This run uses the ASAP7 PDK with modified .lib files. The gates' delay, capacitance and power values were changed, so the results differ from those of the original ASAP7. The other PDK files (.lef, .gds, wire RC) are unchanged.

**src/rtl/order_axi_sender.sv**
```systemverilog
// Purpose : queues order requests and streams ORDER_LEN samples per order from a FWFT buffer onto an AXI-Stream
// Latency : 1 cycle from buf_rd to axi_tvalid; one IDLE cycle separates consecutive orders
// Backpr. : axi_tready=0 holds the output beat and stops popping; buf_valid=0 stalls the order indefinitely
// Ports   : clk/rst (async, active-high); order_come request pulse; buf_valid/buf_data/buf_rd upstream FWFT pop;
//           axi_tdata/axi_tvalid/axi_tready/axi_tlast stream; order_full/order_drop/sending/no_order/pending status
module order_axi_sender #(
    parameter int DATA_W     = 25,
    parameter int ORDER_LEN  = 50,
    parameter int MAX_ORDERS = 5,
    parameter int CNT_W      = $clog2(MAX_ORDERS + 1)
) (
    input  logic              clk,
    input  logic              rst,
    input  logic              order_come,
    input  logic              buf_valid,
    input  logic [DATA_W-1:0] buf_data,
    output logic              buf_rd,
    output logic [DATA_W-1:0] axi_tdata,
    output logic              axi_tvalid,
    input  logic              axi_tready,
    output logic              axi_tlast,
    output logic              order_full,
    output logic              order_drop,
    output logic              sending,
    output logic              no_order,
    output logic [CNT_W-1:0]  pending
);

    localparam int ISS_W = $clog2(ORDER_LEN + 1);
    localparam logic [CNT_W-1:0] MAX_C  = CNT_W'(MAX_ORDERS);
    localparam logic [ISS_W-1:0] LEN_C  = ISS_W'(ORDER_LEN);
    localparam logic [ISS_W-1:0] LAST_C = ISS_W'(ORDER_LEN - 1);

    typedef enum logic {
        IDLE   = 1'b0,
        STREAM = 1'b1
    } state_t;

    state_t              state_q;
    logic [CNT_W-1:0]    pending_q;
    logic [CNT_W-1:0]    pending_d;
    logic [ISS_W-1:0]    issued_q;
    logic [DATA_W-1:0]   tdata_q;
    logic                tvalid_q;
    logic                tlast_q;
    logic                order_drop_q;
    logic                last_hs;
    logic                accept;

    // A full queue may still take a request in the cycle a slot is freed by the last beat.
    always_comb begin
        last_hs   = tvalid_q & axi_tready & tlast_q;
        accept    = order_come & ((pending_q < MAX_C) | last_hs);
        pending_d = pending_q;
        if (accept && !last_hs) begin
            pending_d = pending_q + CNT_W'(1);
        end else if (!accept && last_hs) begin
            pending_d = pending_q - CNT_W'(1);
        end
    end

    // Pop only when the output register is empty or being drained this cycle.
    assign buf_rd = buf_valid & (state_q == STREAM) & (issued_q < LEN_C) & (~tvalid_q | axi_tready);

    always_ff @(posedge clk or posedge rst) begin
        if (rst) begin
            state_q      <= IDLE;
            pending_q    <= '0;
            issued_q     <= '0;
            tdata_q      <= '0;
            tvalid_q     <= 1'b0;
            tlast_q      <= 1'b0;
            order_drop_q <= 1'b0;
        end else begin
            pending_q    <= pending_d;
            order_drop_q <= order_come & ~accept;

            case (state_q)
                IDLE: begin
                    issued_q <= '0;
                    if (pending_q != '0) begin
                        state_q <= STREAM;
                    end
                end
                STREAM: begin
                    // The last beat can only handshake after all ORDER_LEN pops, so no pop competes here.
                    if (last_hs) begin
                        state_q  <= IDLE;
                        issued_q <= '0;
                    end else if (buf_rd) begin
                        issued_q <= issued_q + ISS_W'(1);
                    end
                end
                default: state_q <= IDLE;
            endcase

            if (buf_rd) begin
                tdata_q  <= buf_data;
                tvalid_q <= 1'b1;
                tlast_q  <= (issued_q == LAST_C);
            end else if (axi_tready) begin
                tvalid_q <= 1'b0;
                tlast_q  <= 1'b0;
            end
        end
    end

    assign axi_tdata  = tdata_q;
    assign axi_tvalid = tvalid_q;
    assign axi_tlast  = tlast_q;
    assign order_drop = order_drop_q;
    assign pending    = pending_q;
    assign sending    = (state_q == STREAM);
    assign order_full = (pending_q == MAX_C);
    assign no_order   = (pending_q == '0);

endmodule

```
**config.mk**
```make
export PLATFORM = asap7
export DESIGN_NAME = order_axi_sender
export DESIGN_NICKNAME = d
export VERILOG_FILES = /design/src/rtl/order_axi_sender.sv
export SDC_FILE = /design/constraint.sdc
export NUM_CORES = 1
export LEC_CHECK = 0
export ABC_AREA = 1
export BC_NLDM_LIB_FILES = /design/modified/asap7sc7p5t_AO_RVT_FF_nldm_211120.lib /design/modified/asap7sc7p5t_INVBUF_RVT_FF_nldm_220122.lib /design/modified/asap7sc7p5t_OA_RVT_FF_nldm_211120.lib /design/modified/asap7sc7p5t_SIMPLE_RVT_FF_nldm_211120.lib /design/modified/asap7sc7p5t_SEQ_RVT_FF_nldm_220123.lib
export BUFFER_PORTS_ARGS = -buffer_cell BUFx2_ASAP7_75t_R
export CORE_ASPECT_RATIO = 0.6
export CORE_MARGIN = 2
export CORE_UTILIZATION = 52
export CORNER = BC
export DETAILED_ROUTE_END_ITERATION = 12
export PLACE_DENSITY_LB_ADDON = 0.25
export SLEW_MARGIN = 20
export SYNTH_ARGS = -nofsm -noshare
export SYNTH_HDL_FRONTEND = slang
export SYNTH_SLANG_ARGS = --single-unit
```
**constraint.sdc**
```tcl
# times in ps, capacitances in fF
create_clock -name clk -period 220 [get_ports clk]
set_input_delay 33 -clock clk [delete_from_list [all_inputs] [get_ports clk]]
set_output_delay 33 -clock clk [all_outputs]
set_load 2 [all_outputs]
```
**asap7_excerpts/config.mk**
```make
# Excerpt of asap7/config.mk
# The design's config.mk overrides what is set with ?=.
export DONT_USE_CELLS          = *x1p*_ASAP7* *xp*_ASAP7*
export DONT_USE_CELLS          += SDF* ICG*
export IO_PLACER_H             ?= M4
export IO_PLACER_V             ?= M5
export MIN_ROUTING_LAYER       ?= M2
export MIN_CLK_ROUTING_LAYER   ?= M4
export MAX_ROUTING_LAYER       ?= M7
```
**asap7_excerpts/tech.lef**
```lef
# Excerpt of asap7/lef/asap7_tech_1x_201209.lef
LAYER M1
  TYPE ROUTING ;
  DIRECTION VERTICAL ;
  PITCH 0.036 ;
  WIDTH 0.018 ;
END M1
LAYER M2
  TYPE ROUTING ;
  DIRECTION HORIZONTAL ;
  WIDTH 0.018 ;
  PITCH 0.045 0.036 ;
END M2
LAYER M3
  TYPE ROUTING ;
  DIRECTION VERTICAL ;
  PITCH 0.036 ;
  WIDTH 0.018 ;
END M3
LAYER M4
  TYPE ROUTING ;
  DIRECTION HORIZONTAL ;
  PITCH 0.048 ;
  WIDTH 0.024 ;
END M4
LAYER M5
  TYPE ROUTING ;
  DIRECTION VERTICAL ;
  PITCH 0.048 ;
  WIDTH 0.024 ;
END M5
LAYER M6
  TYPE ROUTING ;
  DIRECTION HORIZONTAL ;
  PITCH 0.064 ;
  WIDTH 0.032 ;
END M6
LAYER M7
  TYPE ROUTING ;
  DIRECTION VERTICAL ;
  PITCH 0.064 ;
  WIDTH 0.032 ;
  TYPE ROUTING ;
  DIRECTION VERTICAL ;
END M7
# Excerpt of asap7/lef/asap7sc7p5t_28_R_1x_220121a.lef
SITE asap7sc7p5t
  CLASS CORE ;
  SIZE 0.054 BY 0.270 ;
END asap7sc7p5t
```
**asap7_excerpts/setRC.tcl**
```tcl
# Excerpt of asap7/setRC.tcl
# kohm/um and fF/um, for estimates until the routed wires are extracted.
set_layer_rc -layer M2 -resistance 4.62311E-02 -capacitance 1.84542E-01
set_layer_rc -layer M3 -resistance 3.63251E-02 -capacitance 1.53955E-01
set_layer_rc -layer M4 -resistance 2.03083E-02 -capacitance 1.89434E-01
set_layer_rc -layer M5 -resistance 1.93005E-02 -capacitance 1.71593E-01
set_layer_rc -layer M6 -resistance 1.18619E-02 -capacitance 1.76146E-01
set_layer_rc -layer M7 -resistance 1.25311E-02 -capacitance 1.47030E-01
set_wire_rc -signal -resistance 3.23151E-02 -capacitance 1.73323E-01
set_wire_rc -clock -resistance 5.13971E-02 -capacitance 1.44549E-01
```
**asap7_excerpts/modified/cells.lib**
```liberty
/* modified .lib (not the original values) */
/* Excerpt of the modified library that the flow read. It holds, for a selection of cell families,
   the type with the most total area after synthesis (run 1). Some cells of the worst setup path
   after layout (run 1) are included. Some of that path's arcs have their delay table, with only the
   index points near the path's slews and loads. The other tables are samples, cut to their first
   index points. All files have the units and conditions of the first. Other cells, attributes and
   tables are omitted. */
/* /design/modified/asap7sc7p5t_AO_RVT_FF_nldm_211120.lib (modified) */
library (asap7sc7p5t_AO_RVT_FF_nldm_211120) {
  delay_model : table_lookup;
  capacitive_load_unit (1,ff);
  leakage_power_unit : "1pW";
  time_unit : "1ps";
  voltage_unit : "1V";
  nom_voltage : 0.77;
  lu_table_template (delay_template_7x7_x1) {
    variable_1 : input_net_transition;
    variable_2 : total_output_net_capacitance;
  }
  power_lut_template (power_template_7x7_x1) {
    variable_1 : input_transition_time;
    variable_2 : total_output_net_capacitance;
  }
  cell (AO21x1_ASAP7_75t_R) {
    area : 0.08748;
    leakage_power () {
      value : 43.468;
    }
    pin (Y) {
      direction : output;
      function : "(A1 * A2) + (B)";
      max_capacitance : 46.08;
      internal_power () {
        related_pin : "B";
        when : "(!A1 * !A2)";
        rise_power (power_template_7x7_x1) {
          index_1 ("5, 10");
          index_2 ("0.72, 1.44, 2.88");
          values ( \
            "0.173143, 0.181288, 0.188352", \
            "0.164829, 0.171532, 0.178843" \
          );
        }
      }
    }
    pin (A1) {
      direction : input;
      capacitance : 0.78741;
    }
    pin (A2) {
      direction : input;
      capacitance : 0.8054;
    }
    pin (B) {
      direction : input;
      capacitance : 0.805768;
    }
  }
  cell (AOI21x1_ASAP7_75t_R) {
    area : 0.11664;
    pin (Y) {
      direction : output;
      function : "(!A1 * !B) + (!A2 * !B)";
      max_capacitance : 23.04;
      timing () {
        related_pin : "A2";
        timing_sense : negative_unate;
        timing_type : combinational;
        cell_rise (delay_template_7x7_x1) {
          index_1 ("5, 10");
          index_2 ("2.88, 5.76, 11.52");
          values ( \
            "9.06598, 14.1108, 24.1761", \
            "9.90895, 14.9514, 25.0609" \
          );
        }
      }
    }
    pin (A1) {
      direction : input;
      capacitance : 1.57453;
    }
    pin (A2) {
      direction : input;
      capacitance : 1.38401;
    }
    pin (B) {
      direction : input;
      capacitance : 1.57686;
    }
  }
}
/* /design/modified/asap7sc7p5t_INVBUF_RVT_FF_nldm_220122.lib (modified) */
library (asap7sc7p5t_INVBUF_RVT_FF_nldm_211120) {
  lu_table_template (delay_template_7x7_x1) {
    variable_1 : input_net_transition;
    variable_2 : total_output_net_capacitance;
  }
  cell (BUFx2_ASAP7_75t_R) {
    area : 0.0729;
    pin (Y) {
      direction : output;
      function : "A";
      max_capacitance : 92.16;
      timing () {
        related_pin : "A";
        timing_sense : positive_unate;
        timing_type : combinational;
        cell_fall (delay_template_7x7_x1) {
          index_1 ("10, 20");
          index_2 ("1.44, 2.88");
          values ( \
            "12.6277, 14.4859", \
            "15.2532, 17.1187" \
          );
        }
      }
    }
    pin (A) {
      direction : input;
      capacitance : 0.715532;
    }
  }
  cell (BUFx6f_ASAP7_75t_R) {
    area : 0.1458;
    leakage_power () {
      value : 260.93;
    }
    pin (Y) {
      direction : output;
      function : "A";
      max_capacitance : 184.32;
    }
    pin (A) {
      direction : input;
      capacitance : 1.65312;
    }
  }
  cell (INVx1_ASAP7_75t_R) {
    area : 0.04374;
    leakage_power () {
      value : 24.7883;
    }
    pin (Y) {
      direction : output;
      function : "!A";
      max_capacitance : 46.08;
      timing () {
        related_pin : "A";
        timing_sense : negative_unate;
        timing_type : combinational;
        cell_rise (delay_template_7x7_x1) {
          index_1 ("5, 10, 20");
          index_2 ("0.72, 1.44, 2.88");
          values ( \
            "3.65512, 5.04493, 7.76641", \
            "4.69528, 6.22841, 8.93762", \
            "6.1673, 8.20377, 11.4128" \
          );
        }
      }
    }
    pin (A) {
      direction : input;
      capacitance : 0.909342;
    }
  }
}
/* /design/modified/asap7sc7p5t_OA_RVT_FF_nldm_211120.lib (modified) */
library (asap7sc7p5t_OA_RVT_FF_nldm_211120) {
  lu_table_template (delay_template_7x7_x1) {
    variable_1 : input_net_transition;
    variable_2 : total_output_net_capacitance;
  }
  cell (OAI21x1_ASAP7_75t_R) {
    area : 0.11664;
    leakage_power () {
      value : 62.2707;
    }
    pin (Y) {
      direction : output;
      function : "(!A1 * !A2) + (!B)";
      max_capacitance : 46.08;
      timing () {
        related_pin : "A1";
        timing_sense : negative_unate;
        timing_type : combinational;
        cell_rise (delay_template_7x7_x1) {
          index_1 ("5, 10");
          index_2 ("0.72, 1.44");
          values ( \
            "8.46275, 10.5894", \
            "10.1338, 12.2271" \
          );
        }
      }
    }
    pin (A1) {
      direction : input;
      capacitance : 1.27639;
    }
    pin (A2) {
      direction : input;
      capacitance : 1.11129;
    }
    pin (B) {
      direction : input;
      capacitance : 1.42026;
    }
  }
}
/* /design/modified/asap7sc7p5t_SIMPLE_RVT_FF_nldm_211120.lib (modified) */
library (asap7sc7p5t_SIMPLE_RVT_FF_nldm_250407) {
  lu_table_template (delay_template_7x7) {
    variable_1 : input_net_transition;
    variable_2 : total_output_net_capacitance;
  }
  power_lut_template (power_template_7x7) {
    variable_1 : input_transition_time;
    variable_2 : total_output_net_capacitance;
  }
  cell (AND2x2_ASAP7_75t_R) {
    area : 0.08748;
    cell_leakage_power : 75.8533;
    leakage_power () {
      value : 75.8533;
    }
    pin (Y) {
      direction : output;
      function : "(A * B)";
      max_capacitance : 92.16;
      timing () {
        related_pin : "B";
        timing_sense : positive_unate;
        timing_type : combinational;
        cell_fall (delay_template_7x7) {
          index_1 ("20, 40");
          index_2 ("1.44, 2.88, 5.76");
          values ( \
            "21.585, 24.1474, 28.5642", \
            "27.1165, 29.8409, 34.3692" \
          );
        }
      }
    }
    pin (A) {
      direction : input;
      capacitance : 0.752151;
    }
    pin (B) {
      direction : input;
      capacitance : 0.767425;
    }
  }
  cell (NAND2x1_ASAP7_75t_R) {
    area : 0.08748;
    cell_leakage_power : 62.7996;
    leakage_power () {
      value : 62.7996;
    }
    pin (Y) {
      direction : output;
      function : "(!A) + (!B)";
      max_capacitance : 46.08;
      timing () {
        related_pin : "A";
        timing_sense : negative_unate;
        timing_type : combinational;
        cell_rise (delay_template_7x7) {
          index_1 ("5, 10, 20");
          index_2 ("0.72, 1.44, 2.88");
          values ( \
            "9.92632, 12.4892, 17.4711", \
            "12.0243, 14.6025, 19.6183", \
            "15.7367, 18.8044, 24.0179" \
          );
        }
      }
    }
    pin (A) {
      direction : input;
      capacitance : 1.52136;
    }
    pin (B) {
      direction : input;
      capacitance : 1.52358;
    }
  }
  cell (NOR2x1_ASAP7_75t_R) {
    area : 0.08748;
    cell_leakage_power : 45.4142;
    leakage_power () {
      value : 45.4142;
    }
    pin (Y) {
      direction : output;
      function : "(!A * !B)";
      max_capacitance : 46.08;
      internal_power () {
        related_pin : "B";
        rise_power (power_template_7x7) {
          index_1 ("5, 10, 20");
          index_2 ("0.72, 1.44, 2.88");
          values ( \
            "0.850854, 0.870518, 0.886332", \
            "0.828992, 0.845299, 0.866789", \
            "0.825129, 0.833403, 0.847108" \
          );
        }
      }
    }
    pin (A) {
      direction : input;
      capacitance : 1.1657;
    }
    pin (B) {
      direction : input;
      capacitance : 1.18148;
    }
  }
  cell (NOR2x2_ASAP7_75t_R) {
    area : 0.1458;
    pin (Y) {
      direction : output;
      function : "(!A * !B)";
      max_capacitance : 92.16;
      timing () {
        related_pin : "A";
        timing_sense : negative_unate;
        timing_type : combinational;
        cell_fall (delay_template_7x7) {
          index_1 ("5, 10, 20, 40");
          index_2 ("1.44, 2.88, 5.76");
          values ( \
            "9.01243, 11.3517, 15.853", \
            "10.9807, 13.3438, 17.8712", \
            "13.9303, 16.926, 21.9543", \
            "17.9108, 21.8511, 28.3754" \
          );
        }
      }
    }
    pin (A) {
      direction : input;
      capacitance : 2.25589;
    }
    pin (B) {
      direction : input;
      capacitance : 2.38244;
    }
  }
  cell (OR4x1_ASAP7_75t_R) {
    area : 0.10206;
    cell_leakage_power : 35.5109;
    leakage_power () {
      value : 35.5109;
    }
    pin (Y) {
      direction : output;
      function : "(A) + (B) + (C) + (D)";
      max_capacitance : 46.08;
      timing () {
        related_pin : "A";
        timing_sense : positive_unate;
        timing_type : combinational;
        cell_rise (delay_template_7x7) {
          index_1 ("5, 10");
          index_2 ("0.72, 1.44, 2.88");
          values ( \
            "9.56564, 11.5407, 15.2447", \
            "10.9324, 12.9098, 16.6247" \
          );
        }
      }
    }
    pin (A) {
      direction : input;
      capacitance : 0.926271;
    }
    pin (B) {
      direction : input;
      capacitance : 0.865239;
    }
    pin (C) {
      direction : input;
      capacitance : 0.863391;
    }
    pin (D) {
      direction : input;
      capacitance : 0.888925;
    }
  }
  cell (TIEHIx1_ASAP7_75t_R) {
    area : 0.04374;
    cell_leakage_power : 0.717822;
    leakage_power () {
      value : 0.717822;
    }
    pin (H) {
      direction : output;
      function : "1";
    }
  }
  cell (XOR2x2_ASAP7_75t_R) {
    area : 0.16038;
    cell_leakage_power : 70.974;
    leakage_power () {
      value : 70.974;
    }
    pin (Y) {
      direction : output;
      function : "(A * !B) + (!A * B)";
      max_capacitance : 92.16;
      timing () {
        related_pin : "A";
        timing_sense : non_unate;
        timing_type : combinational;
        cell_rise (delay_template_7x7) {
          index_1 ("5, 10");
          index_2 ("1.44, 2.88");
          values ( \
            "18.7767, 20.8782", \
            "19.9694, 22.0742" \
          );
        }
      }
    }
    pin (A) {
      direction : input;
      capacitance : 1.46386;
    }
    pin (B) {
      direction : input;
      capacitance : 1.59016;
    }
  }
}
/* /design/modified/asap7sc7p5t_SEQ_RVT_FF_nldm_220123.lib (modified) */
library (asap7sc7p5t_SEQ_RVT_FF_nldm_220123) {
  lu_table_template (delay_template_7x7) {
    variable_1 : input_net_transition;
    variable_2 : total_output_net_capacitance;
  }
  power_lut_template (passive_power_template_7x1) {
    variable_1 : input_transition_time;
  }
  cell (DFFASRHQNx1_ASAP7_75t_R) {
    area : 0.37908;
    leakage_power () {
      value : 118.216;
    }
    pin (QN) {
      direction : output;
      function : "IQN";
      max_capacitance : 46.08;
      timing () {
        related_pin : "CLK";
        timing_sense : non_unate;
        timing_type : rising_edge;
        cell_fall (delay_template_7x7) {
          index_1 ("20, 40");
          index_2 ("1.44, 2.88, 5.76");
          values ( \
            "49.699, 56.72, 67.4103", \
            "54.302, 61.3127, 72.0117" \
          );
        }
      }
    }
    pin (CLK) {
      direction : input;
      capacitance : 0.699381;
      internal_power () {
        when : "(!D * !RESETN * !SETN * !QN)";
        rise_power (passive_power_template_7x1) {
          index_1 ("5, 10, 20");
          values ( \
            "0.418125, 0.412075, 0.406215" \
          );
        }
      }
    }
    pin (D) {
      direction : input;
      capacitance : 0.866566;
    }
    pin (RESETN) {
      direction : input;
      capacitance : 1.11604;
    }
    pin (SETN) {
      direction : input;
      capacitance : 1.6186;
    }
    ff (IQN,IQNN) {
      clear : "!SETN";
      clocked_on : "CLK";
      next_state : "!D";
      preset : "!RESETN";
    }
  }
}
```
(results with the modified .lib)
# After elaboration in Yosys (flattened, before gate mapping)
# Cells that the tools add are included.
dict set report totals {
  inputBits 30
  out_inout_bits 35
  register_bits 38
  wordCells 46
}
dict set report classes {
  n_lt_le_gt_ge 2
  n_eq_ne 3
  add_sub_neg 3
  muxes 11
  reduce_logical 8
  bitwise_logic 12
}
# op count
set ops {}
lappend ops {{$mux W6} 2}
lappend ops {{$pmux W6 S2} 1}
lappend ops {{$and A1 B1 Y1} 7}
lappend ops {{$add A6 B1 Y6 const B} 1}
lappend ops {{$eq A6 B6 Y1 const B} 1}
lappend ops {{$lt A6 B6 Y1 const B} 1}
lappend ops {{$mux W3} 2}
lappend ops {{$mux W1} 5}
lappend ops {{$reduce_bool A2 Y1} 2}
lappend ops {{$add A3 B1 Y3 const B} 1}
lappend ops {{$eq A3 B3 Y1 const B} 1}
lappend ops {{$logic_not A3 Y1} 1}
lappend ops {{$lt A3 B3 Y1 const B} 1}
lappend ops {{$ne A3 B2 Y1 const B} 1}
lappend ops {{$not A1 Y1} 3}
lappend ops {{$reduce_bool A3 Y1} 1}
lappend ops {{$sub A3 B1 Y3 const B} 1}
lappend ops {{$logic_and A1 B1 Y1} 2}
lappend ops {{$logic_not A1 Y1} 2}
lappend ops {{$or A1 B1 Y1} 2}
lappend ops {{$pmux W1 S2} 1}

# Longest topological paths before layout
# Gate-level depths: netlist (run 1).
dict set report depth {
  ltp_word 8
  ltp_mapped 6
  ltp_nobuf 6
}

# Worst setup path before layout (run 1)
# Ideal clock, no wire load.
dict set report synth_path {
  kind {register -> register}
  start {register issued_q[2]}
  end {register issued_q[3]}
  t_arrival_ps 168.0
  n_path_buf 1
  setup_time_ps 16.7
  synth_period_minus_slack_ps 184.6
  path_slack_ps 35.4
  path_stages_with_launch 7
  path_cell_list {DFFASRHQNx1 -> AND2x2 -> AOI21x1 -> NOR2x2 -> BUFx3 -> AO21x1 -> AOI21x1}
}
dict set report synth_via {
  elab_chain_cells 4
  elab_cells_between_ends 8
  classes_between {add/sub: 1; order compare: 1; eq/ne: 1; mux: 3; bitwise: 2}
}
# element line
set synth_rtl {}
lappend synth_rtl {{start, declared} 42} ;# logic [ISS_W-1:0] issued_q;
lappend synth_rtl {{start signal, assigned} 91} ;# issued_q <= issued_q + ISS_W'(1);
lappend synth_rtl {{$add A6 B1 Y6 / $lt A6 B6 Y1 (equally long branches)} {91, 63}}
lappend synth_rtl {{$mux W6 / $and A1 B1 Y1 (equally long branches)} {90, 63}}
lappend synth_rtl {{$mux W6 / $and A1 B1 Y1 (equally long branches)} {87, 63}}
lappend synth_rtl {{$pmux W6 S2 / $ne A3 B2 Y1 (equally long branches)} n/a}
# Several ways; a longest one is shown, not always the timed one. The select of a mux whose other input is x is not followed.
# A chain may end at the register's enable or synchronous reset.

# Worst setup path in the final report (run 1)
dict set report layout_path {
  start {register issued_q[3]}
  end {output buf_rd}
}
dict set report layout_via {
  elab_chain_cells 3
}
# element line
set layout_rtl {}
lappend layout_rtl {{$lt A6 B6 Y1} 63} ;# assign buf_rd = buf_valid & (state_q == STREAM) & (issued_q < LEN_C) & (~tvalid_q | axi_tready);
lappend layout_rtl {{$and A1 B1 Y1 (2 in a row)} 63}
lappend layout_rtl {{end, declared} 17} ;# output logic buf_rd,
# Every way passes these cells.

# Use of the excerpt's cells after synthesis (run 1)
# cell count area_um2
set synth_cell_usage {}
lappend synth_cell_usage {DFFASRHQNx1 38 14.405}
lappend synth_cell_usage {AO21x1 36 3.149}
lappend synth_cell_usage {NOR2x1 30 2.624}
lappend synth_cell_usage {INVx1 45 1.968}
lappend synth_cell_usage {AOI21x1 10 1.166}
lappend synth_cell_usage {NAND2x1 7 0.612}
lappend synth_cell_usage {BUFx6f 3 0.437}
lappend synth_cell_usage {XOR2x2 2 0.321}
lappend synth_cell_usage {OR4x1 3 0.306}
lappend synth_cell_usage {AND2x2 2 0.175}
lappend synth_cell_usage {BUFx2 2 0.146}
lappend synth_cell_usage {NOR2x2 1 0.146}
lappend synth_cell_usage {OAI21x1 1 0.117}
lappend synth_cell_usage {TIEHIx1 1 0.044}
lappend synth_cell_usage {{types not in the excerpt (10)} 13 1.750}
lappend synth_cell_usage {{all cells} 194 27.367}

# Worst setup path after layout (run 1), arc by arc
# Loads are pin plus wire capacitance. Wire resistance can move a delay away from a plain table lookup.
dict set report layout_launch {
  kind {register -> output}
  launch_clk_at_ps 36.0
}
# cell pins edge_in_out input_wire_delay_ps input_slew_ps fanout load_cap_fF cell_delay_ps
set layout_path_arcs {}
lappend layout_path_arcs {DFFASRHQNx1 {CLK -> QN} {rise -> fall} 0.0 28.3 2 2.22 55.3}
lappend layout_path_arcs {AND2x2 {B -> Y} {fall -> fall} 0.3 26.6 1 1.75 23.9}
lappend layout_path_arcs {AOI21x1 {A2 -> Y} {fall -> rise} 0.2 9.8 2 3.16 10.3}
lappend layout_path_arcs {NOR2x2 {A -> Y} {rise -> fall} 0.3 19.5 3 3.64 18.0}
lappend layout_path_arcs {BUFx10 {A -> Y} {fall -> fall} 0.2 20.5 13 16.11 19.5}
lappend layout_path_arcs {BUFx2 {A -> Y} {fall -> fall} 1.3 13.7 1 2.19 14.5}
dict set report layout_path_end {
  t_arrival_ps 180.0
  t_required_ps 187.0
  path_slack_ps 7.0
}

(results with the modified .lib)
==> impl_results.md, run 1 <==
* Final setup violation count at 0
* Global-route wire length before repair at 941 um
* Most frequent cells in the layout: BUFx2 (94), INVx1 (45), DFFASRHQNx1 (38), TIEHIx1 (38), AO21x1 (36)
* Layout fillers at 258
* Fin crit share at 96.8%
* Total Routing Usage GR at 5.70%
* Max VDD drop at 13.6 mV
* Die width at 13.4 um
* Mapped Cells at 194
* DP Worst Slack at 34.7 ps
* Leading cell type in the layout, fill and taps excluded: BUFx2
* Reg2reg path depth at 7
* Critical path class: reg2out
* Power Total at 1.53 mW
* Tmin final at 213 ps
* RSZ-0062 raised after global routing: false
* Initial DRT Pass Iterations at 4
* Register area share after synthesis at 52.6%
* Clock slew at reported path FFs at 29 ps
* CTS root buf: BUFx2
* Slew Viols, Final at 0
* CTS buffer count at 5
* Die footprint at 129 um2
* Setup slack after layout at 6.98 ps
* Number of distinct library cells after synthesis at 24
* Crit path launch type: register
* Count of final hold-check violations at 0
* DRT iter0 DRCs at 67
* Max Buffers Root-to-Sink at 2
* Critical Path Start: issued_q[3]
* Std cell rows at 20
* Sinks on Clock Net at 38
* Max-cap check violation count at 0
* Predominant post-synthesis flop cell: DFFASRHQNx1
* Worst Max-Slew Pin Slew at 97.5 ps
* H-tree depth at 2
* IO buf count at 64
* Hpwl dp at 457 um
* FF+latch count, synth at 38
* Largest net degree at the start of global routing at 35
* Initial Util at 54.6%
* Clock skew at 3.36 ps
* Residual DRC at 0
* Worst setup EP type: output pin
* Clock latency on the worst-skew pair at 36 ps
* Layout cell share with drive strength beyond 1 at 36.0%
* Worst Hold Slack at 5.32 ps
* Setup TNS at 0 ps
* Synth warnings at 1
* LEAKAGE at 13.4 nW
* Rel. slew slack at 69.5%
* IO Count at 65
* Routed WL per cell at 1.61 um
* Worst reg2reg startpoint: issued_q[3]
* Slowest cell delay on critical path at 55 ps
* GPL Wtd Cong at 0.575
* GR Overflow Total at 0
* Worst path cell trace: AND2x2, AOI21x1, NOR2x2, BUFx10, BUFx2
* Die height at 9.62 um
* # diodes at 0
* Setup slack, reg-to-reg at 20 ps
* Post-synth ARST share at 100%
* Post-Syn Area per Cell at 0.141 um2
* FF-to-FF End: axi_tdata[21]
* Status: complete, no violations
* Crit path max fanout at 13
* Hold WC Path Type: in2async
* Synthesis-to-layout area growth at 39.1%
* Max Fclk at 4.69 GHz
* Vias in the first global route at 1966
* Vias per std cell at 5.62
* Core box area at 50.2 um2
* Final nets at 365
* Final WL at 606 um
* CP max-delay cell: DFFASRHQNx1
* Critical Path RT at 187 ps
* Antenna viol nets, final at 0
* Cell Pwr Density at 40200 mW/mm2
* CTS tree: done
* Synthesized area at 27.4 um2
* WP data arrival at 180 ps
* Vias at 2114
[cell usage after synthesis, types with 2 or more instances]
cell type	number	area share, %
AND3x1	2	0.64
BUFx2	2	0.53
NOR2x1	30	9.6
AO21x1	36	12
AOI21x1	10	4.3
OR4x1	3	1.1
INVx1	45	7.2
NAND2x1	7	2.2
AND2x2	2	0.64
BUFx3	2	0.64
BUFx6f	3	1.6
AOI22x1	2	1.1
XOR2x2	2	1.2
DFFASRHQNx1	38	53
[cell type report]
cell class / instances / area [um2] / area share [%]
Inverter: 46 / 2.03 / 5.32
Tap cell: 40 / 1.17 / 3.06
Tie cell: 38 / 1.66 / 4.37
Sequential cell: 38 / 14.4 / 37.8
Clock buffer: 6 / 0.481 / 1.26
Clock inverter: 2 / 0.146 / 0.383
Multi-Input combinational cell: 102 / 10.1 / 26.6
Timing Repair Buffer: 104 / 8.05 / 21.1
[critical path: cells and delay by family (launching register included)]
kind	cells	cell delay [ps]
buffers and inverters	2	34
AOI/OAI and AO/OA	1	10
DFF	1	55
and+or+nand+nor	2	42
[stage by stage]
stage	instances	util (%)	area [um2]
2_1_floorplan	231	-	29.0
3_3_place_gp	334	69.3	34.8
3_5_place_dp	334	69.3	34.8
4_1_cts	369	74.5	37.4
5_1_grt	376	75.9	38.1
6_report	376	75.9	38.1
[kinds of logic (layout without fill, tap and decap cells)]
kind of cell / after synthesis / after routing / synth area share (%)
XOR/XNOR: 2 / 2 / 1.17
AO/OA/AOI/OAI: 52 / 52 / 19.6
flip-flops: 38 / 38 / 52.6
other: 1 / 38 / 0.160
buffers and inverters: 53 / 158 / 10.2
AND/OR/NAND/NOR: 48 / 48 / 16.2
[power by group]
part / internal (mW) / switching [mW]
sequential: 0.507 / 0.118
combinational: 0.351 / 0.398
clock: 0.0414 / 0.115
total: 0.899 / 0.632
[flip-flops by register name, summed over array words and instances (netlist names)]
name        count
axi_tdata      25
issued_q        6
pending         3
axi_tlast       1
axi_tvalid      1
order_drop      1
sending         1
[metal layers]
layer,up-vias,wire [um],track usage [%]
M1,838,-,-
M2,1104,210,11.0
M3,130,278,10.8
M4,42,78,4.00
M5,0,38,2.26
M6,0,0,0
M7,-,0,0
[timing repair]
| action | in CTS | in global routing |
|---|---|---|
| gates resized for setup | 0 | 1 |
| setup endpoints to repair | 1 | 1 |
| hold buffers | 25 | 0 |
| hold endpoints to repair | 25 | 0 |
| pin swaps | 0 | 3 |
| gates cloned | 0 | 1 |
| setup buffers | 2 | 6 |
[worst max path at each step]
stage | cells past startpoint | to
2_1_floorplan | 6 | issued_q[3]
3_3_place_gp | 5 | issued_q[3]
3_5_place_dp | 5 | issued_q[3]
4_1_cts | 5 | buf_rd
5_1_grt | 5 | buf_rd
6_report | 5 | buf_rd
No activity file was read; power rests on OpenSTA's default activity.
==> run 2, diff against run 1 <==
--- a/config.mk
+++ b/config.mk
@@ -13,7 +13,7 @@
 export CORE_UTILIZATION = 52
 export CORNER = BC
 export DETAILED_ROUTE_END_ITERATION = 12
-export PLACE_DENSITY_LB_ADDON = 0.25
+export PLACE_DENSITY = 0.83
 export SLEW_MARGIN = 20
 export SYNTH_ARGS = -nofsm -noshare
 export SYNTH_HDL_FRONTEND = slang
(results with the modified .lib)
==> run 2 against run 1 <==
Power is 1.3% lower. Final cell count is 1.3% lower. Die area stayed put. Critical path type unchanged. Critical endpoint unchanged.
==> impl_results.md, run 2 (synthesized netlist as in run 1, its figures left out) <==
* Core box area at 50.2 um2 (unchanged)
* Clock slew at reported path FFs at 29 ps (about the same)
* M2 Wirelength at 214 um (+1.9%)
* Non-filler cells, final at 371 (-1.3%)
* Critical path class: reg2out
* Cell Pwr Density at 40300 mW/mm2 (+0.21%)
* IO Count at 65 (unchanged)
* Clock latency on the worst-skew pair at 36 ps (about the same)
* Std cell rows at 20 (unchanged)
* Crit path max fanout at 11 (-2)
* Critical Path Start: issued_q[5]
* Initial DRT Pass Iterations at 4 (unchanged)
* Max reg flops at 25 (unchanged)
* LEAKAGE at 12.8 nW (-4.6%)
* Setup slack, reg-to-reg at 20 ps (about the same)
* CTS tree: done
* Final WL at 616 um (+1.7%)
* Crit path launch type: register
* GPL Wtd Cong at 0.568 (-1.1%)
* Vias per std cell at 5.72 (+1.8%)
* Fin crit share at 96.9% (about the same)
* CTS buffer count at 5 (unchanged)
* Worst Max-Slew Pin Slew at 77.6 ps (-19.9 ps)
* Sinks on Clock Net at 38 (unchanged)
* DP Worst Slack at 37.0 ps (+2.35 ps)
* CTS root buf: BUFx2
* Slew Viols, Final at 0 (unchanged)
* Critical Path RT at 187 ps (about the same)
* FF-to-FF End: axi_tdata[16]
* Vias in the first global route at 2016 (+2.5%)
* Hold path startpoint: buf_data[13]
* Max VDD drop at 14.0 mV (+3.1%)
* Status: complete, no violations
* WL M4 at 74 um (-5.1%)
* Setup TNS at 0 ps (unchanged)
* Global-route wire length before repair at 962 um (+2.2%)
* Hold depth at 3
* Total Routing Usage GR at 5.88% (+0.18 points)
* H-tree depth at 2 (unchanged)
* Routed WL per cell at 1.66 um (+3.0%)
* Residual DRC at 0 (unchanged)
* Max-cap check violation count at 0 (unchanged)
* Tmin final at 213 ps (+0.0576 ps)
* Worst setup EP type: output pin
* Max Fclk at 4.69 GHz (about the same)
* Reg2reg path depth at 7 (unchanged)
* Layout cell share with drive strength beyond 1 at 35.0% (-0.97 points)
* Largest net degree at the start of global routing at 50 (+43%)
* Final setup violation count at 0 (unchanged)
* IO buf count at 64 (unchanged)
* Synthesis-to-layout area growth at 37.0%
* Worst hold endpoint: axi_tdata[13]
* Setup slack after layout at 6.93 ps (-0.0576 ps)
* DRT iter0 DRCs at 47 (-30%)
* Count of final hold-check violations at 0 (unchanged)
* GR Overflow Total at 0 (unchanged)
* WP data arrival at 180 ps (about the same)
* Antenna viol nets, final at 0 (unchanged)
* Most frequent cells in the layout: BUFx2 (95), INVx1 (45), DFFASRHQNx1 (38), TIEHIx1 (38), AO21x1 (36)
* Leading cell type in the layout, fill and taps excluded: BUFx2
* Placed insts at 334 (unchanged)
* Hpwl dp at 464 um (+1.6%)
* WL M3 at 288 um (+3.6%)
* # diodes at 0 (unchanged)
* Die footprint at 129 um2 (unchanged)
* Rel. slew slack at 75.7% (+6.2 points)
* RSZ-0062 raised after global routing: false
* Max Buffers Root-to-Sink at 2 (unchanged)
* Final nets at 360 (-1.4%)
* Layout fillers at 277 (+7.4%)
* Hold WC Path Type: in2reg
* Initial Util at 54.6% (unchanged)
* Die width at 13.4 um (unchanged)
* Clock skew at 3.95 ps (+0.591 ps)
* Die height at 9.62 um (unchanged)
* Worst reg2reg startpoint: issued_q[5]
* Vias at 2123 (+0.43%)
==> run 2: cell types whose count changed in the layout (fill, tap and decap cells not counted), sizes merged <==
cell / change
BUF: -5
==> run 2: worst max path at each step <==
stage / end
floorplan: issued_q[3]
global placement: issued_q[3]
detailed placement: issued_q[3]
CTS: buf_rd
global route: buf_rd
finish: buf_rd
==> run 2: area by class of cell <==
cell class | instances | area, um2 | share of cell area [%]
clock inverters | 2 | 0.146 | 0.389
repair buffers | 99 | 7.46 | 19.9
well taps | 40 | 1.17 | 3.11
multi-input cells | 102 | 10.1 | 27.0
tie cells | 38 | 1.66 | 4.43
inverters | 46 | 2.03 | 5.41
clock buffers | 6 | 0.481 | 1.28
flip-flops and latches | 38 | 14.4 | 38.4
==> run 2: repair_timing <==
item                                    CTS  global route
hold buffers                             26             0
resized for setup                         0             2
hold endpoints to repair                 34             0
setup buffers                             1             2
endpoints found under the setup margin    1             1
pin swaps                                 0             3
==> run 2: worst max-delay path, cell delays in order, from the launching register on <==
cell and delay, ps:
DFFASRHQNx1 55, OR2x2 23, AOI21x1 13, NOR2x2 18
BUFx6f 16, BUFx2 15
==> run 2: power by group <==
part           internal [mW]  switching (mW)  total [mW]
Combinational          0.339           0.391       0.729
Sequential             0.507           0.118       0.625
Clock                 0.0407           0.116       0.156
==> run 2: metal layers <==
layer / up-vias / part of all wire, % / global-route usage [%]
M1: 828 / - / -
M2: 1109 / 35 / 11.6
M3: 143 / 47 / 11.6
M4: 43 / 12 / 3.69
M5: 0 / 6.2 / 2.02
M6: 0 / 0 / 0
M7: - / 0 / 0
==> run 2: per-stage QoR <==
step	hold slack (ps)	area (um2)	util [%]	power (mW)
2_1_floorplan	31.4	29.0	-	1.19
3_3_place_gp	40.7	34.6	69.1	1.34
3_5_place_dp	41.0	34.6	69.1	1.35
4_1_cts	7.99	37.3	74.3	1.51
5_1_grt	6.38	37.5	74.7	1.56
6_report	8.56	37.5	74.7	1.51
==> run 3, diff against run 2 <==
--- a/config.mk
+++ b/config.mk
@@ -13,6 +13,7 @@
 export CORE_UTILIZATION = 52
 export CORNER = BC
 export DETAILED_ROUTE_END_ITERATION = 12
+export MAX_ROUTING_LAYER = M5
 export PLACE_DENSITY = 0.83
 export SLEW_MARGIN = 20
 export SYNTH_ARGS = -nofsm -noshare
(results with the modified .lib)
==> run 3 against run 2 <==
Sequential power barely moved. Non-clock buffer count grew 4. Final cell count increased by 1.1%. Core utilization is 0.70 points higher. Largest power group unchanged. Largest cell class unchanged. Clock-buffer cell count is the same. Critical endpoint unchanged. Design area grew 0.93%. Critical path depth unchanged.
==> impl_results.md, run 3 (synthesized netlist as in run 1, its figures left out) <==
* Worst setup EP type: output pin
* Hold WC Path Type: in2async
* Slowest cell delay on critical path at 58 ps (+3 ps)
* Setup slack after layout at 6.33 ps (-0.593 ps)
* GPL Wtd Cong at 0.618 (+8.8%)
* Initial DRT Pass Iterations at 4 (unchanged)
* WP data arrival at 181 ps (about the same)
* Area of the multi-input gates at 10.1 um2 (unchanged)
* Core Util, Final at 75.4% (+0.70 points)
* H-tree depth at 2 (unchanged)
* Layout fillers at 262 (-5.4%)
* FF-to-FF End: axi_tdata[0]
* Final nets at 364 (+1.1%)
* Die height at 9.62 um (unchanged)
* Initial Util at 54.6% (unchanged)
* Die width at 13.4 um (unchanged)
* DRT iter0 DRCs at 64 (+36%)
* WL M4 at 81 um (+9.5%)
* Max VDD drop at 13.7 mV (-2.5%)
* Fin crit share at 97.1% (+0.27 points)
* CP max-delay cell: DFFASRHQNx1
* Global-route wire length before repair at 938 um (-2.5%)
* WL M3 at 264 um (-8.3%)
* Hpwl dp at 474 um (+2.1%)
* Clock skew at 4.54 ps (+0.595 ps)
* Total Routing Usage GR at 7.49% (+1.6 points)
* Critical Path RT at 187 ps (about the same)
* IO Count at 65 (unchanged)
* Status: complete, no violations
* Setup slack, reg-to-reg at 25 ps (+5 ps)
* Layout cell share with drive strength beyond 1 at 35.8% (+0.78 points)
* Synthesis-to-layout area growth at 38.3%
* Cell Pwr Density at 40200 mW/mm2 (-0.15%)
* Vias at 2146 (+1.1%)
* Top sig layer: M5
* Final WL at 606 um (-1.6%)
* Largest net degree at the start of global routing at 46 (-8.0%)
* RSZ-0062 raised after global routing: false
* Rel. slew slack at 75.1% (-0.68 points)
* Setup TNS at 0 ps (unchanged)
* Worst path cell trace: OR2x2, AOI21x1, NOR2x2, BUFx6f, BUFx2
* Core box area at 50.2 um2 (unchanged)
* Final setup violation count at 0 (unchanged)
* M2 Wirelength at 201 um (-6.1%)
* Worst reg2reg startpoint: issued_q[5]
* Most frequent cells in the layout: BUFx2 (95), INVx1 (45), DFFASRHQNx1 (38), TIEHIx1 (38), AO21x1 (36)
* Max-cap check violation count at 0 (unchanged)
* Vias per std cell at 5.72 (about the same)
* Count of final hold-check violations at 0 (unchanged)
* CTS tree: done
* Max Buffers Root-to-Sink at 2 (unchanged)
* IO buf count at 64 (unchanged)
* CTS root buf: BUFx2
* Antenna viol nets, final at 0 (unchanged)
* Tmin final at 214 ps (+0.593 ps)
* Sinks on Clock Net at 38 (unchanged)
* Crit path launch type: register
* DP Worst Slack at 36.4 ps (-0.561 ps)
* Crit path max fanout at 11 (unchanged)
* Die footprint at 129 um2 (unchanged)
* CTS buffer count at 5 (unchanged)
* Max Fclk at 4.68 GHz (-0.28%)
* Residual DRC at 0 (unchanged)
* Critical path class: reg2out
* Max reg flops at 25 (unchanged)
* Worst Max-Slew Pin Slew at 79.8 ps (+2.17 ps)
* Clock latency on the worst-skew pair at 37 ps (about the same)
* # diodes at 0 (unchanged)
* GR Overflow Total at 0 (unchanged)
* Power Total at 1.52 mW (+0.78%)
* Clock slew at reported path FFs at 30 ps (about the same)
* Slew Viols, Final at 0 (unchanged)
* Sequential cell area at 14.4 um2 (unchanged)
* Vias in the first global route at 1994 (-1.1%)
* Reg2reg path depth at 6 (-1)
* Leading cell type in the layout, fill and taps excluded: BUFx2
* Std cell rows at 20 (unchanged)
* Routed WL per cell at 1.62 um (-2.7%)
* LEAKAGE at 13.0 nW (+1.6%)
==> run 3: worst max-delay path: cells and delay by family, from the launching register on <==
family | cells | cell delay, ps
and+or+nand+nor | 2 | 42
DFF | 1 | 58
AOI/OAI and AO/OA | 1 | 11
buffers and inverters | 2 | 31
==> run 3: what timing repair did <==
| action | CTS | global route |
|---|---|---|
| resized for setup | 1 | 2 |
| hold endpoints to repair | 30 | 4 |
| hold buffers | 22 | 4 |
| setup endpoints to repair | 1 | 1 |
| pin swaps | 0 | 2 |
| setup buffers | 1 | 6 |
==> run 3: worst max-delay path by stage <==
stage,to,slack (ps),from,cells after the start
after detailed placement,axi_tdata[0],36,axi_tvalid,6
after global routing,buf_rd,1,issued_q[5],5
after global placement,issued_q[3],41,issued_q[1],5
after floorplan,issued_q[3],35,issued_q[2],6
final,buf_rd,6,issued_q[5],5
after CTS,buf_rd,0.04,issued_q[4],5
==> run 3: final cells by class <==
cell class	instances	share of cell area [%]
sequential	38	38.1
tap	40	3.08
clock inverter	2	0.385
inverter	46	5.36
timing repair buffer	103	20.7
multi-input combinational	102	26.8
clock buffer	6	1.27
tie	38	4.39
==> run 3: metrics by stage <==
step / area [um2] / hold WS (ps) / instances
floorplan: 29.0 / 31.4 / 231
CTS: 37.0 / 0.00716 / 365
global placement: 34.6 / 40.9 / 334
detailed placement: 34.6 / 40.8 / 334
finish: 37.8 / 7.99 / 375
global route: 37.8 / 6.53 / 375
==> run 3: routing by layer <==
metal,GRT usage [%],vias to the layer above
M2,11.6,1092
M1,-,836
M7,-,-
M5,3.45,0
M3,10.2,171
M6,-,0
M4,3.35,47
==> run 3: report_power, final <==
group          switching, mW  total (mW)  internal (mW)
clock network          0.114       0.155         0.0408
logic                  0.392       0.740          0.347
registers              0.121       0.627          0.507
